==> config.mk <==
export PLATFORM = asap7
export DESIGN_NAME = peridot_uart_txarb
export DESIGN_NICKNAME = d
export VERILOG_FILES = /design/src/rtl/peridot_uart_txarb_pkg.sv /design/src/rtl/peridot_rr_arbiter.sv /design/src/rtl/peridot_uart_txarb.sv
export SDC_FILE = /design/constraint.sdc
export NUM_CORES = 1
export LEC_CHECK = 0
export BUFFER_PORTS_ARGS = -buffer_cell BUFx2_ASAP7_75t_R
export CAP_MARGIN = 20
export CORE_ASPECT_RATIO = 0.75
export CORE_MARGIN = 0.5
export CORE_UTILIZATION = 50
export CORNER = BC
export CTS_CLUSTER_DIAMETER = 8
export DETAILED_ROUTE_END_ITERATION = 7
export MAX_ROUTING_LAYER = M5
export PLACE_DENSITY = 0.78
export SYNTH_ARGS = -nofsm -noshare
export SYNTH_HDL_FRONTEND = slang
export SYNTH_SLANG_ARGS = --single-unit
==> constraint.sdc <==
# times in ps, capacitances in fF
create_clock -name clk -period 190 [get_ports clk]
set_clock_uncertainty 5 [all_clocks]
set_input_delay 19 -clock clk [delete_from_list [all_inputs] [get_ports clk]]
set_output_delay 19 -clock clk [all_outputs]
set_load 0.5 [all_outputs]
==> src/rtl/peridot_uart_txarb_pkg.sv <==
// peridot_uart_txarb_pkg: framing constants and FSM encoding shared with the RX-side demux
package peridot_uart_txarb_pkg;
  localparam logic [7:0] MARKER_BYTE_DEF = 8'h7C;
  localparam logic [7:0] ESCAPE_BYTE_DEF = 8'h7D;
  localparam logic [7:0] ESC_XOR = 8'h20;
  typedef enum logic [2:0] {ST_IDLE, ST_MARK, ST_CHNUM, ST_DATA, ST_ESC2} state_t;
endpackage

==> src/rtl/peridot_rr_arbiter.sv <==
// peridot_rr_arbiter: combinational round-robin pick starting at the rr pointer
module peridot_rr_arbiter #(
  parameter int N = 2
) (
  input  logic [N-1:0] req,
  input  logic [1:0]   ptr,
  output logic [1:0]   gnt,
  output logic         any
);
  // scan downward so the lowest offset from ptr is the one that sticks
  always_comb begin
    gnt = '0;
    for (int i = N - 1; i >= 0; i--)
      if (req[(int'(ptr) + i) % N]) gnt = 2'((int'(ptr) + i) % N);
  end
  assign any = |req;
endmodule

==> src/rtl/peridot_uart_txarb.sv <==
// peridot_uart_txarb: round-robin byte-stream arbiter with channel markers and escaping
module peridot_uart_txarb
  import peridot_uart_txarb_pkg::*;
#(
  parameter int NUM_REQ = 2,
  parameter logic [7:0] MARKER_BYTE = MARKER_BYTE_DEF,
  parameter logic [7:0] ESCAPE_BYTE = ESCAPE_BYTE_DEF
) (
  input  logic                   clk,
  input  logic                   reset,
  input  logic [NUM_REQ-1:0]     in_valid,
  input  logic [8*NUM_REQ-1:0]   in_data,
  input  logic [NUM_REQ-1:0]     in_endofpacket,
  output logic [NUM_REQ-1:0]     in_ready,
  output logic                   out_valid,
  output logic [7:0]             out_data,
  input  logic                   out_ready,
  output logic [1:0]             grant_channel,
  output logic                   busy
);
  state_t state, state_n;
  logic [1:0] ptr, gnt, last_ch;
  logic last_vld, any, load_en, ld, acc, sel_v, sel_e, eop_f, esc;
  logic [7:0] ld_data, sel_d, pend;
  peridot_rr_arbiter #(.N(NUM_REQ)) u_arb (.req(in_valid), .ptr(ptr), .gnt(gnt), .any(any));
  assign load_en = !out_valid || out_ready;
  assign busy = (state != ST_IDLE) || out_valid;
  assign acc = (state == ST_DATA) && sel_v && load_en;
  assign esc = (sel_d == MARKER_BYTE) || (sel_d == ESCAPE_BYTE);
  // mux the granted source and steer its ready
  always_comb begin
    sel_v = 1'b0;
    sel_d = '0;
    sel_e = 1'b0;
    in_ready = '0;
    for (int i = 0; i < NUM_REQ; i++)
      if (grant_channel == 2'(i)) begin
        sel_v = in_valid[i];
        sel_d = in_data[8*i +: 8];
        sel_e = in_endofpacket[i];
        in_ready[i] = (state == ST_DATA) && load_en;
      end
  end
  // next state and the byte to load into the output register
  always_comb begin
    state_n = state;
    ld = 1'b0;
    ld_data = '0;
    case (state)
      ST_IDLE:  if (any) state_n = (last_vld && gnt == last_ch) ? ST_DATA : ST_MARK;
      ST_MARK:  if (load_en) begin ld = 1'b1; ld_data = MARKER_BYTE; state_n = ST_CHNUM; end
      ST_CHNUM: if (load_en) begin ld = 1'b1; ld_data = {6'b0, grant_channel}; state_n = ST_DATA; end
      ST_DATA:  if (acc) begin
        ld = 1'b1;
        ld_data = esc ? ESCAPE_BYTE : sel_d;
        state_n = esc ? ST_ESC2 : sel_e ? ST_IDLE : ST_DATA;
      end
      ST_ESC2:  if (load_en) begin ld = 1'b1; ld_data = pend; state_n = eop_f ? ST_IDLE : ST_DATA; end
      default:  state_n = ST_IDLE;
    endcase
  end
  // state, output register, grant bookkeeping and escape pending byte
  always_ff @(posedge clk) begin
    if (reset) begin
      state <= ST_IDLE;
      out_valid <= 1'b0;
      out_data <= '0;
      grant_channel <= '0;
      ptr <= '0;
      last_vld <= 1'b0;
      last_ch <= '0;
      pend <= '0;
      eop_f <= 1'b0;
    end else begin
      state <= state_n;
      if (load_en) out_valid <= ld;
      if (load_en && ld) out_data <= ld_data;
      if (state == ST_IDLE && any) grant_channel <= gnt;
      if (state == ST_CHNUM && load_en) begin
        last_vld <= 1'b1;
        last_ch <= grant_channel;
      end
      if (acc) begin
        pend <= sel_d ^ ESC_XOR;
        eop_f <= sel_e;
        if (sel_e) ptr <= 2'((int'(grant_channel) + 1) % NUM_REQ);
      end
    end
  end
endmodule

## Yosys cells after proc, flatten, opt, wreduce, memory -nomap -nowiden

Cells that the tools add are included.

| cells by class | value |
|---|---|
| reduce and logical (&&, ||, !) cells | 18 |
| shift-type cells | 0 |
| multipliers | 0 |
| magnitude comparators | 2 |
| equal/unequal tests | 13 |
| bitwise logic cells | 2 |
| divide/modulo/power cells | 0 |
| add/sub/neg operators | 2 |
| muxes and demuxes | 34 |

Operators with widths:

| kind | count |
|---|---|
| $mux 8 | 5 |
| $pmux 8 s4 | 1 |
| $mux 3 | 6 |
| $eq 8x7->1 const B | 2 |
| $pmux 3 s5 | 1 |
| $mux 1 | 13 |
| $mux 2 | 6 |
| $ne 2x2->1 const B | 5 |
| $logic_and 1x1->1 | 7 |
| $mux 7 | 1 |
| $eq 3x2->1 const B | 2 |
| $reduce_and 5->1 | 1 |
| $eq 3x1->1 const B | 1 |
| $eq 3x3->1 const B | 1 |
| $logic_not 3->1 | 1 |
| $logic_or 1x1->1 | 3 |
| $lt 2x3->1 const B | 1 |
| $reduce_bool 3->1 | 1 |
| $reduce_or 3->1 | 1 |
| $add 1x1->1 const B | 2 |
| $eq 2x1->1 const B | 1 |
| $eq 2x2->1 | 1 |
| $logic_not 2->1 | 1 |
| $lt 1x2->1 const B | 1 |
| 6 further kinds | 6 |

| word-level totals | value |
|---|---|
| logic and storage cells | 80 |
| memories kept | 0 |
| bits in latches | 0 |
| register bits | 27 |
| output and inout port bits | 14 |
| ROM bits | 0 |
| bits in writable memories | 0 |

## Depth between registers and ports, before layout

Gate-level depths: netlist of the first run.

| depth | value |
|---|---|
| depth in word-level cells | 12 |
| gate-level depth with buffers | 8 |
| gate-level depth less buffers | 5 |

## Modules after synthesis

Synthesis of the first run repeated with hierarchy kept, for this count alone.

| second synthesis, totals | value |
|---|---|
| cells, all modules | 195 |
| area, all modules | 24.611 µm² |

Modules (own cells, without submodules):

| module | area an instance (µm²) | cells an instance | seq. area each (µm²) | times used |
|---|---|---|---|---|
| peridot_uart_txarb | 24.232 | 190 | 7.873 | 1 |
| peridot_rr_arbiter | 0.379 | 5 | 0.000 | 1 |

## Worst setup path after synthesis of the first run

No wires, ideal clock.

| timing | value |
|---|---|
| kind | reg-to-reg |
| start | reg out_valid |
| end | reg out_data[5] |
| data arrival time | 179.5 ps |
| required time | 169.8 ps |
| path slack | -9.7 ps |
| period minus slack after synthesis | 199.7 ps |
| path buffers | 2 |
| stages on the path, launching flop included | 8 |
| cell sequence | DFFHQNx1 NOR2x2 OR4x1 BUFx6f OR2x6 BUFx12f OA222x2 NOR2x2 |

| between the ends | value |
|---|---|
| longest elaborated chain between the ends | 6 |
| elaborated cells on any way between the ends | 11 |
| classes of those cells | 7 x mux; 4 x reduce/logical |

RTL lines:

| item | line | text |
|---|---|---|
| start: declaration | peridot_uart_txarb.sv:15 | `output logic out_valid,` |
| start signal: assignment | peridot_uart_txarb.sv:76 | `if (load_en) out_valid <= ld;` |
| $logic_not 1->1 (*) | peridot_uart_txarb.sv:26 | `assign load_en = !out_valid \|\| out_ready;` |
| $logic_or 1x1->1 (*) | peridot_uart_txarb.sv:26 |  |
| $logic_and 1x1->1 | peridot_uart_txarb.sv:28 | `assign acc = (state == ST_DATA) && sel_v && load_en;` |
| $mux 1 | peridot_uart_txarb.sv:53 | `ST_DATA: if (acc) begin` |
| $pmux 1 s2 | peridot_uart_txarb.sv:49 | `case (state)` |
| $logic_and 1x1->1 | peridot_uart_txarb.sv:77 | `if (load_en && ld) out_data <= ld_data;` |
| end signal: assignment | peridot_uart_txarb.sv:77 |  |
| end: declaration | peridot_uart_txarb.sv:16 | `output logic [7:0] out_data,` |

Mark *: on every way between the ends. The rest lies on a longest branch, timed or not.
A chain may end at the register's enable or synchronous reset.

## Worst setup path in the final report of the first run

| timing | value |
|---|---|
| start | reg state[2] |
| end | out in_ready[1] |

| between the ends | value |
|---|---|
| longest elaborated chain between the ends | 3 |

RTL lines:

| item | line | text |
|---|---|---|
| start: declaration | peridot_uart_txarb.sv:21 | `state_t state, state_n;` |
| start signal: assignment | peridot_uart_txarb.sv:75 | `state <= state_n;` |
| $eq 3x2->1 | peridot_uart_txarb.sv:41 | `in_ready[i] = (state == ST_DATA) && load_en;` |
| $logic_and 1x1->1 | peridot_uart_txarb.sv:41 |  |
| $mux 1 | peridot_uart_txarb.sv:37 | `if (grant_channel == 2'(i)) begin` |
| end: declaration | peridot_uart_txarb.sv:14 | `output logic [NUM_REQ-1:0] in_ready,` |

No other way between the ends.

==> results.txt, run 1 <==
worst-path fanout max = 3
sequential fraction of the synthesis area = 0.301
most frequent cells after synthesis = INVx1, DFFHQNx1, OA21x2, NAND2x1, NOR2x1
final setup vio count = 3
DRC = 0
RSZ-0062 raised after global routing = true
Top FF cell, synth = DFFHQNx1
Required @ worst endpoint = 166 ps
fmax = 5.07 GHz
fin nets = 273
final instance area = 29.9 µm²
Yosys reg bits = 25
Syn Inst Count = 194
CTS tree = done
ANT nets after route = 0
PwrDens = 35300 nW/µm²
clock buffer depth = 2
Tcrit/Tclk final = 1.04
starting DRC count in detailed routing = 41
final hold slack = 3.13 ps
WP data arrival = 173 ps
final worst setup slack = -7.30 ps
WL per Instance = 1.66 µm
Syn Nets = 217
Async S/R FF share, synth = 0
Hold Path Class = in2reg
final hold vios = 0
drt pass-1 iters = 4
first-pass GRT wire length = 787 µm
die height = 7.03 µm
via density per instance = 6.55
Area contributors post-synth = DFFHQNx1, OA21x2, AOI21x1
routed vias = 1920
clock latency on the worst-skew pair = 40 ps
pin count of the biggest net entering global routing = 16
Clock Pin Slew Worst Setup and Hold Paths = 36 ps
Total Power = 1.06 mW
I/O pin total = 37
status = complete, but fails checks
fill count = 274
antenna cells = 0
cts bufs inserted = 3
DR top layer = M5
Root Driver = BUFx2
M2 Wirelength = 222 µm
CP startpoint kind = flip-flop
post-synth top area cell = DFFHQNx1
Placement Setup Slack = -6.44 ps
Layout area overhead = 23.5%
fraction of layout cells with a size suffix above 1 = 0.546
initial core utilization = 0.510
Total Routed Length = 487 µm
pins over their slew limit = 0
Max-Cap Viols = 0
number of global-route vias before repair = 1752
Cell Area, Synth = 24.2 µm²
Congestion Overflow GR = 0
failing checks = setup timing
min Tclk post-route = 197 ps
gpl congestion = 0.585
Port Buf Inserts = 35
top-count cell post-synth = INVx1
GRT Overall Usage = 0.129
Max-slew headroom = 0.767
DP Area = 28.2 µm²
Worst Tran Pin Value = 74.4 ps
peak supply drop = 9.77 mV
Setup crit end kind = primary output
Yosys warnings = 1
class of the most critical setup path = reg2out
CTS Sinks = 25
Die W = 9.04 µm
Avg Cell Area, Syn = 0.125 µm²
wire length on M3 = 206 µm
placed cell count = 281
number of cell rows = 22
P_leak = 20.4 nW
routed wl M4 = 52 µm
CTS HTree Levels = 1
Core ar. = 47.5 µm²
DPL Wire Length = 372 µm
library cells used by synthesis = 35
die area = 63.5 µm²
Post-Layout Cell Count = 293
Synth top area share = 0.301
## timing repair
item	CTS	global route
endpoints found under the hold margin	1	0
setup endpoints to repair	6	8
cloned	0	0
pin swaps	2	4
setup buffers	5	2
hold buffers	1	0
resized for setup	5	7
## sequential cells by signal (all words and copies together) (netlist names)
| signal | count |
|---|---|
| last_vld | 1 |
| pend | 8 |
| eop_f | 1 |
| grant_channel | 1 |
| last_ch | 1 |
| ptr | 1 |
| out_valid | 1 |
| state | 3 |
| out_data | 8 |
## where the power goes
group	switching, mW	internal [mW]
registers	0.0477	0.295
clock network	0.0680	0.0920
logic	0.250	0.305
## final timing paths
check,start,end,slack (ps),depth (start not counted)
min reg2reg,last_vld$_SDFFE_PP0P_,last_vld$_SDFFE_PP0P_,33,1
min,in_data[13],pend[5]$_SDFFE_PP0P_,3,3
max,state[2]$_SDFFE_PP0P_,in_ready[1],-7,6
max reg2reg,state[2]$_SDFFE_PP0P_,out_data[1]$_SDFFE_PP0P_,-0.5,7
## through the flow
stage	util	setup TNS (ps)
2_1_floorplan	-	-1.69
3_3_place_gp	0.594	-6.28
3_5_place_dp	0.594	-13.4
4_1_cts	0.622	-11.9
5_1_grt	0.630	-29.3
6_report	0.630	-13.9
## layout make-up
class / instances / area [µm²] / area share
sequential: 25 / 7.35 / 0.246
tie: 1 / 0.0437 / 0.00146
timing repair buffer: 64 / 5.37 / 0.179
multi-input combinational: 128 / 13.9 / 0.466
inverter: 27 / 1.28 / 0.0429
tap: 44 / 1.28 / 0.0429
clock buffer: 4 / 0.656 / 0.0219
## per-layer routing
| metal | vias up | global-route usage |
|---|---|---|
| M7 | - | - |
| M6 | 0 | - |
| M5 | 0 | 0.0132 |
| M4 | 9 | 0.0302 |
| M3 | 120 | 0.166 |
| M2 | 1014 | 0.280 |
| M1 | 777 | - |
## cell families after synthesis
logic type	Yosys count	share of synthesized area
other	1	0.00181
xor gates and xnor gates	1	0.00662
buffers and inverters	40	0.125
AOI/OAI and AO/OA	62	0.309
DFF	25	0.301
and+or+nand+nor	65	0.256
## critical path: stages (launching register included)
cell,delay [ps]
DFFHQNx2,48
BUFx6f,16
INVx8,4
OR4x1,26
BUFx3,18
NOR2x1,8
BUFx3,13
## placed cells by master, fill, tap and decap left out, drive strengths merged
cell type	instances
OA31	1
AO21	9
OR2	6
OAI22	2
NAND2	14
AO211	1
AND3	7
AND5	1
INV	27
AOI211	2
AOI21	11
OA222	6
NAND3	1
AO221	1
NOR2	14
NOR3	1
BUF	68
OR4	3
OA21	17
OR3	5
XOR2	1
TIELO	1
AND4	2
DFFHQN	25
AO32	1
OA211	11
AND2	11
No activity file was read; power rests on OpenSTA's default activity.
==> run 2: changes to the inputs <==
- CORE_UTILIZATION: 50 -> 30
- PLACE_DENSITY: 0.78 -> 0.53
- RECOVER_POWER: default -> 25
==> results.txt, run 2 (synthesis gave the netlist of run 1 again) <==
status = complete, but fails checks
failing checks = setup timing
Max-slew headroom = 0.774 (+0.00611)
cts bufs inserted = 3 (unchanged)
FF/Latch Area = 7.32 µm² (-0.40%)
Congestion Overflow GR = 0 (unchanged)
fill count = 387 (+41%)
gpl congestion = 0.577 (-1.4%)
Port Buf Inserts = 35 (unchanged)
final setup vio count = 3 (unchanged)
starting DRC count in detailed routing = 29 (-29%)
drt pass-1 iters = 4 (unchanged)
min Tclk post-route = 192 ps (-5.05 ps)
DPL Wire Length = 396 µm (+6.3%)
GRT Overall Usage = 0.0856 (-0.0437)
DP Area = 28.4 µm² (+0.83%)
final instance area = 30.1 µm² (+0.73%)
class of the most critical setup path = reg2out
Setup crit end kind = primary output
CTS HTree Levels = 1 (unchanged)
worst-path fanout max = 4 (+1)
Post-Layout Cell Count = 304 (+3.8%)
Max-Cap Viols = 0 (unchanged)
Hold Path Class = in2reg
Fin Setup TNS = -4.55 ps (+9.32 ps)
via density per instance = 6.17 (-5.9%)
pins over their slew limit = 0 (unchanged)
ANT nets after route = 0 (unchanged)
Layout area overhead = 24.4%
fin nets = 272 (-0.37%)
clock buffer depth = 2 (unchanged)
Clock Pin Slew Worst Setup and Hold Paths = 32 ps (-4 ps)
Root Driver = BUFx2
fraction of layout cells with a size suffix above 1 = 0.544 (-0.00183)
initial core utilization = 0.311 (-0.200)
final hold vios = 0 (unchanged)
final worst setup slack = -2.25 ps (+5.05 ps)
hold depth = 3 (unchanged)
CTS Sinks = 25 (unchanged)
PwrDens = 33900 nW/µm² (-4.0%)
Die W = 11.4 µm (+26%)
multi-input logic area = 14.1 µm² (+0.84%)
clock latency on the worst-skew pair = 37 ps (-2 ps)
Core ar. = 78.0 µm² (+64%)
P_leak = 20.4 nW (+0.29%)
Total Routed Length = 520 µm (+6.8%)
die height = 8.78 µm (+25%)
WP data arrival = 168 ps (-5 ps)
Regs by FF count = out_data x8, pend x8, state x3
routed vias = 1875 (-2.3%)
RSZ-0062 raised after global routing = true
peak supply drop = 8.25 mV (-16%)
worst reg2reg path depth = 7 (unchanged)
pin count of the biggest net entering global routing = 16 (unchanged)
number of cell rows = 28 (+27%)
fmax = 5.20 GHz (+2.6%)
CTS tree = done
number of global-route vias before repair = 1620 (-7.5%)
Worst Tran Pin Value = 72.5 ps (-1.95 ps)
DRC = 0 (unchanged)
placed cell count = 289 (+2.8%)
most common cell after layout, fill and taps aside = BUFx2
I/O pin total = 37 (unchanged)
CP startpoint kind = flip-flop
die area = 99.9 µm² (+57%)
WL per Instance = 1.71 µm (+2.9%)
first-pass GRT wire length = 821 µm (+4.3%)
commonest cells after routing, fill and taps aside = BUFx2, INVx1, DFFHQNx1
antenna cells = 0 (unchanged)
Required @ worst endpoint = 166 ps (about the same)
Tcrit/Tclk final = 1.01 (-0.0266)
==> run 2: changes by cell type in the layout (fill, tap and decap cells not counted), moves of 2 or more <==
| cell | before | now |
|---|---|---|
| DFFHQNx1 | 21 | 23 |
| BUFx2 | 37 | 39 |
| BUFx6f | 4 | 6 |
| NAND2x1 | 14 | 12 |
| DFFHQNx2 | 4 | 2 |
| NAND2x2 | 0 | 2 |
| BUFx3 | 25 | 21 |
==> run 2: power breakdown <==
part | total (mW) | switching, mW | internal [mW] | leakage (nW)
Sequential | 0.335 | 0.0418 | 0.294 | 4.16
Clock | 0.121 | 0.0630 | 0.0575 | 0.359
Combinational | 0.566 | 0.257 | 0.309 | 15.9
Total | 1.02 | 0.362 | 0.660 | 20.4
==> run 2: what timing repair did <==
item	4_1_cts	5_1_grt
endpoints found under the hold margin	1	0
hold buffers	1	0
setup endpoints to repair	4	8
pin swaps	1	7
gates resized for setup	6	5
gates cloned	0	2
setup buffers	3	5
==> run 2: path summary, 6_finish.rpt <==
check	endpoint	startpoint	slack [ps]
max reg2reg	out_data[1]$_SDFFE_PP0P_	state[2]$_SDFFE_PP0P_	-0.5
min	pend[5]$_SDFFE_PP0P_	in_data[13]	5
min reg2reg	last_vld$_SDFFE_PP0P_	last_vld$_SDFFE_PP0P_	33
max	in_ready[0]	state[2]$_SDFFE_PP0P_	-2
==> run 2: layout make-up <==
class | count | share of cell area
tie cells | 1 | 0.00145
flip-flops and latches | 25 | 0.243
well taps | 56 | 0.0542
repair buffers | 63 | 0.177
multi-input cells | 128 | 0.466
inverters | 27 | 0.0431
clock buffers | 4 | 0.0150
==> run 2: critical path, cell delays in order, from the launching register on <==
cell      delay (ps)
DFFHQNx1          43
BUFx6f            17
INVx8              5
OR4x2             29
BUFx3             16
NOR2x1             7
BUFx3             12
==> run 2: routing by layer <==
layer  GRT usage  up-vias  wire length (µm)
M4        0.0162       15                34
M2         0.208      987               280
M1             -      775                 -
M6             -        0                 0
M5        0.0140        0                11
M3        0.0905       98               193
M7             -        -                 0
==> run 2: per-stage QoR <==
stage / hold WS, ps / power (mW) / util / setup WS [ps]
2_1_floorplan: 25.0 / 0.770 / - / -1.69
3_3_place_gp: 31.6 / 0.873 / 0.365 / 1.77
3_5_place_dp: 31.6 / 0.872 / 0.365 / 1.12
4_1_cts: 3.83 / 1.00 / 0.376 / -2.08
5_1_grt: 3.02 / 1.06 / 0.387 / -7.99
6_report: 5.17 / 1.02 / 0.387 / -2.25
==> run 3: changes to the inputs <==
- ABC_AREA: default -> 1
- CORE_MARGIN: 0.5 -> 1.2
==> results.txt, run 3 <==
status = finished clean
Yosys reg bits = 25 (unchanged)
CP max stage cell = DFFHQNx2
Core ar. = 78.4 µm² (+0.52%)
WP data arrival = 207 ps (+39 ps)
RSZ-0062 raised after global routing = true
most frequent cells after synthesis = INVx1, NAND2x1, DFFHQNx1, AOI21x1, NOR2x1
min Tclk post-route = 185 ps (-6.95 ps)
DRC = 0 (unchanged)
P_leak = 20.5 nW (+0.36%)
largest family of logic cells by synthesized area = simple AND/OR/NAND/NOR gates
Congestion Overflow GR = 0 (unchanged)
Avg Cell Area, Syn = 0.118 µm² (-5.8%)
routed vias = 1799 (-4.1%)
initial core utilization = 0.314 (+0.00304)
Worst Tran Pin Value = 65.4 ps (-7.11 ps)
I/O pin total = 37 (unchanged)
top-count cell post-synth = INVx1
starting DRC count in detailed routing = 12 (-59%)
Async S/R FF share, synth = 0 (unchanged)
clock latency on the worst-skew pair = 38 ps (about the same)
GRT Overall Usage = 0.0637 (-0.0219)
Clock Pin Slew Worst Setup and Hold Paths = 34 ps (+2 ps)
antenna cells = 0 (unchanged)
worst-path fanout max = 9 (+5)
CTS HTree Levels = 1 (unchanged)
most common cell after layout, fill and taps aside = BUFx2
via density per instance = 5.59 (-9.4%)
CTS Sinks = 25 (unchanged)
final setup vio count = 0 (-3)
Finished Core Util = 0.395 (+0.00896)
pin count of the biggest net entering global routing = 18 (+2)
internal reg-to-reg setup slack = 5 ps (+5 ps)
Placement Setup Slack = 2.19 ps (+1.06 ps)
Syn Nets = 232 (+6.9%)
Yosys warnings = 1 (unchanged)
PwrDens = 30300 nW/µm² (-11%)
CTS tree = done
Setup crit end kind = flip-flop
first-pass GRT wire length = 803 µm (-2.2%)
die area = 132 µm² (+32%)
final hold vios = 0 (unchanged)
M2 global-route usage = 0.145 (-0.0636)
CP max stage delay = 59 ps (+16 ps)
fraction of layout cells with a size suffix above 1 = 0.387 (-0.157)
Max-slew headroom = 0.796 (+0.0222)
Tcrit/Tclk final = 0.975 (-0.0366)
Area contributors post-synth = DFFHQNx1, AOI21x1, NAND2x1
Hold Path Class = in2reg
clock buffer depth = 2 (unchanged)
WL per Instance = 1.61 µm (-5.6%)
Die W = 12.9 µm (+13%)
commonest cells after routing, fill and taps aside = BUFx2, INVx1, NAND2x1
Root Driver = BUFx2
Layout area overhead = 26.1%
Syn Inst Count = 209 (+7.7%)
Max-Cap Viols = 0 (unchanged)
XOR/XNOR share of the synthesized area = 0 (-0.00662)
CP startpoint kind = flip-flop
fmax = 5.40 GHz (+3.8%)
post-synth top area cell = DFFHQNx1
peak supply drop = 8.05 mV (-2.4%)
fin nets = 290 (+6.6%)
class of the most critical setup path = reg2reg
pins over their slew limit = 0 (unchanged)
gpl congestion = 0.567 (-1.7%)
Cell Area, Synth = 24.6 µm² (+1.5%)
library cells used by synthesis = 28 (-20%)
Top FF cell, synth = DFFHQNx1
DPL Wire Length = 410 µm (+3.7%)
number of cell rows = 28 (unchanged)
Synth top area share = 0.297 (-0.00446)
Port Buf Inserts = 35 (unchanged)
die height = 10.2 µm (+17%)
Total Routed Length = 520 µm (unchanged)
synthesized-area fraction occupied by and/or/nand/nor cells = 0.323 (+0.0674)
Adder-Cell Fraction of Synth Area = 0 (unchanged)
Compound-Gate Fraction of Synth Area = 0.270 (-0.0390)
drt pass-1 iters = 3 (-1)
ANT nets after route = 0 (unchanged)
Required @ worst endpoint = 212 ps (+46 ps)
number of global-route vias before repair = 1625 (+0.31%)
Regs by FF count = out_data x8, pend x8, state x3
cell chain of the critical path = BUFx6f, OAI21x1, NAND3x2, INVx2, AND2x2, NOR2x1, AOI21x1
GR Util M4 = 0.0154 (-0.000794)
Global Route M3 Usage = 0.0687 (-0.0218)
sequential fraction of the synthesis area = 0.297 (-0.00446)
GR peak layer = M2
final worst setup slack = 4.70 ps (+6.95 ps)
cts bufs inserted = 3 (unchanged)
run 3: changes by cell type in the layout (fill, tap and decap cells not counted), moves of 4 or more:
cell,before,now
NAND2x1,12,28
AOI21x1,11,24
OAI21x1,0,13
OA21x2,17,6
OA211x2,11,1
INVx1,25,34
NOR2x1,12,18
OA222x2,6,0
AND3x1,7,3
BUFx3,21,17
run 3: where the power goes:
| group | leakage [nW] | internal (mW) | switching, mW |
|---|---|---|---|
| Sequential | 4.25 | 0.276 | 0.0250 |
| Clock | 0.359 | 0.0577 | 0.0662 |
| Combinational | 15.9 | 0.232 | 0.284 |
run 3: cell type report:
class	count	area, µm²
timing repair buffer	59	4.99
clock buffer	4	0.452
multi-input combinational	138	14.7
tap	56	1.63
tie	1	0.0437
sequential	25	7.35
inverter	39	1.79
fill	421	47.4
run 3: per-layer routing:
| metal | share of wire | wire length [µm] |
|---|---|---|
| M6 | 0 | 0 |
| M5 | 0.027 | 14 |
| M7 | 0 | 0 |
| M3 | 0.36 | 187 |
| M4 | 0.060 | 31 |
| M2 | 0.55 | 287 |
run 3: worst paths after layout:
| check | start | to | depth (start not counted) |
|---|---|---|---|
| setup / recovery | grant_channel[0]$_SDFFE_PP0P_ | out_data[6]$_SDFFE_PP0P_ | 7 |
| hold / removal | in_data[0] | pend[0]$_SDFFE_PP0P_ | 4 |
| setup reg to reg | grant_channel[0]$_SDFFE_PP0P_ | out_data[6]$_SDFFE_PP0P_ | 7 |
| hold reg to reg | ptr[0]$_SDFFE_PP0P_ | ptr[0]$_SDFFE_PP0P_ | 1 |
run 3: through the flow:
step	std cells	instance area, µm²	power, mW	TNS [ps]	hold WS [ps]
floorplan	209	24.6	0.669	0	21.1
global placement	306	29.2	0.773	0	36.2
detailed placement	306	29.2	0.775	0	36.1
CTS	316	30.2	0.908	0	0.927
global route	322	31.0	0.975	-6.94	0.879
finish	322	31.0	0.940	0	1.15
run 3: worst max-delay path: cells and delay by family, from the launching register on:
kind            cells  cell delay [ps]
flops               1               59
simple gates        3               41
buf+inv             2               39
compound gates      2               26
run 3: cells by family after synthesis:
kind of cell / count (synthesis)
other: 1
AO/OA/AOI/OAI: 58
AND/OR/NAND/NOR: 79
buffers and inverters: 46
flip-flops: 25
run 3: timing repair:
| item | 4_1_cts | 5_1_grt |
|---|---|---|
| setup buffers | 5 | 4 |
| setup endpoints to repair | 2 | 12 |
| pin swaps | 0 | 3 |
| resized for setup | 3 | 6 |
| cloned | 0 | 2 |
| hold buffers | 2 | 0 |
| hold endpoints to repair | 2 | 0 |
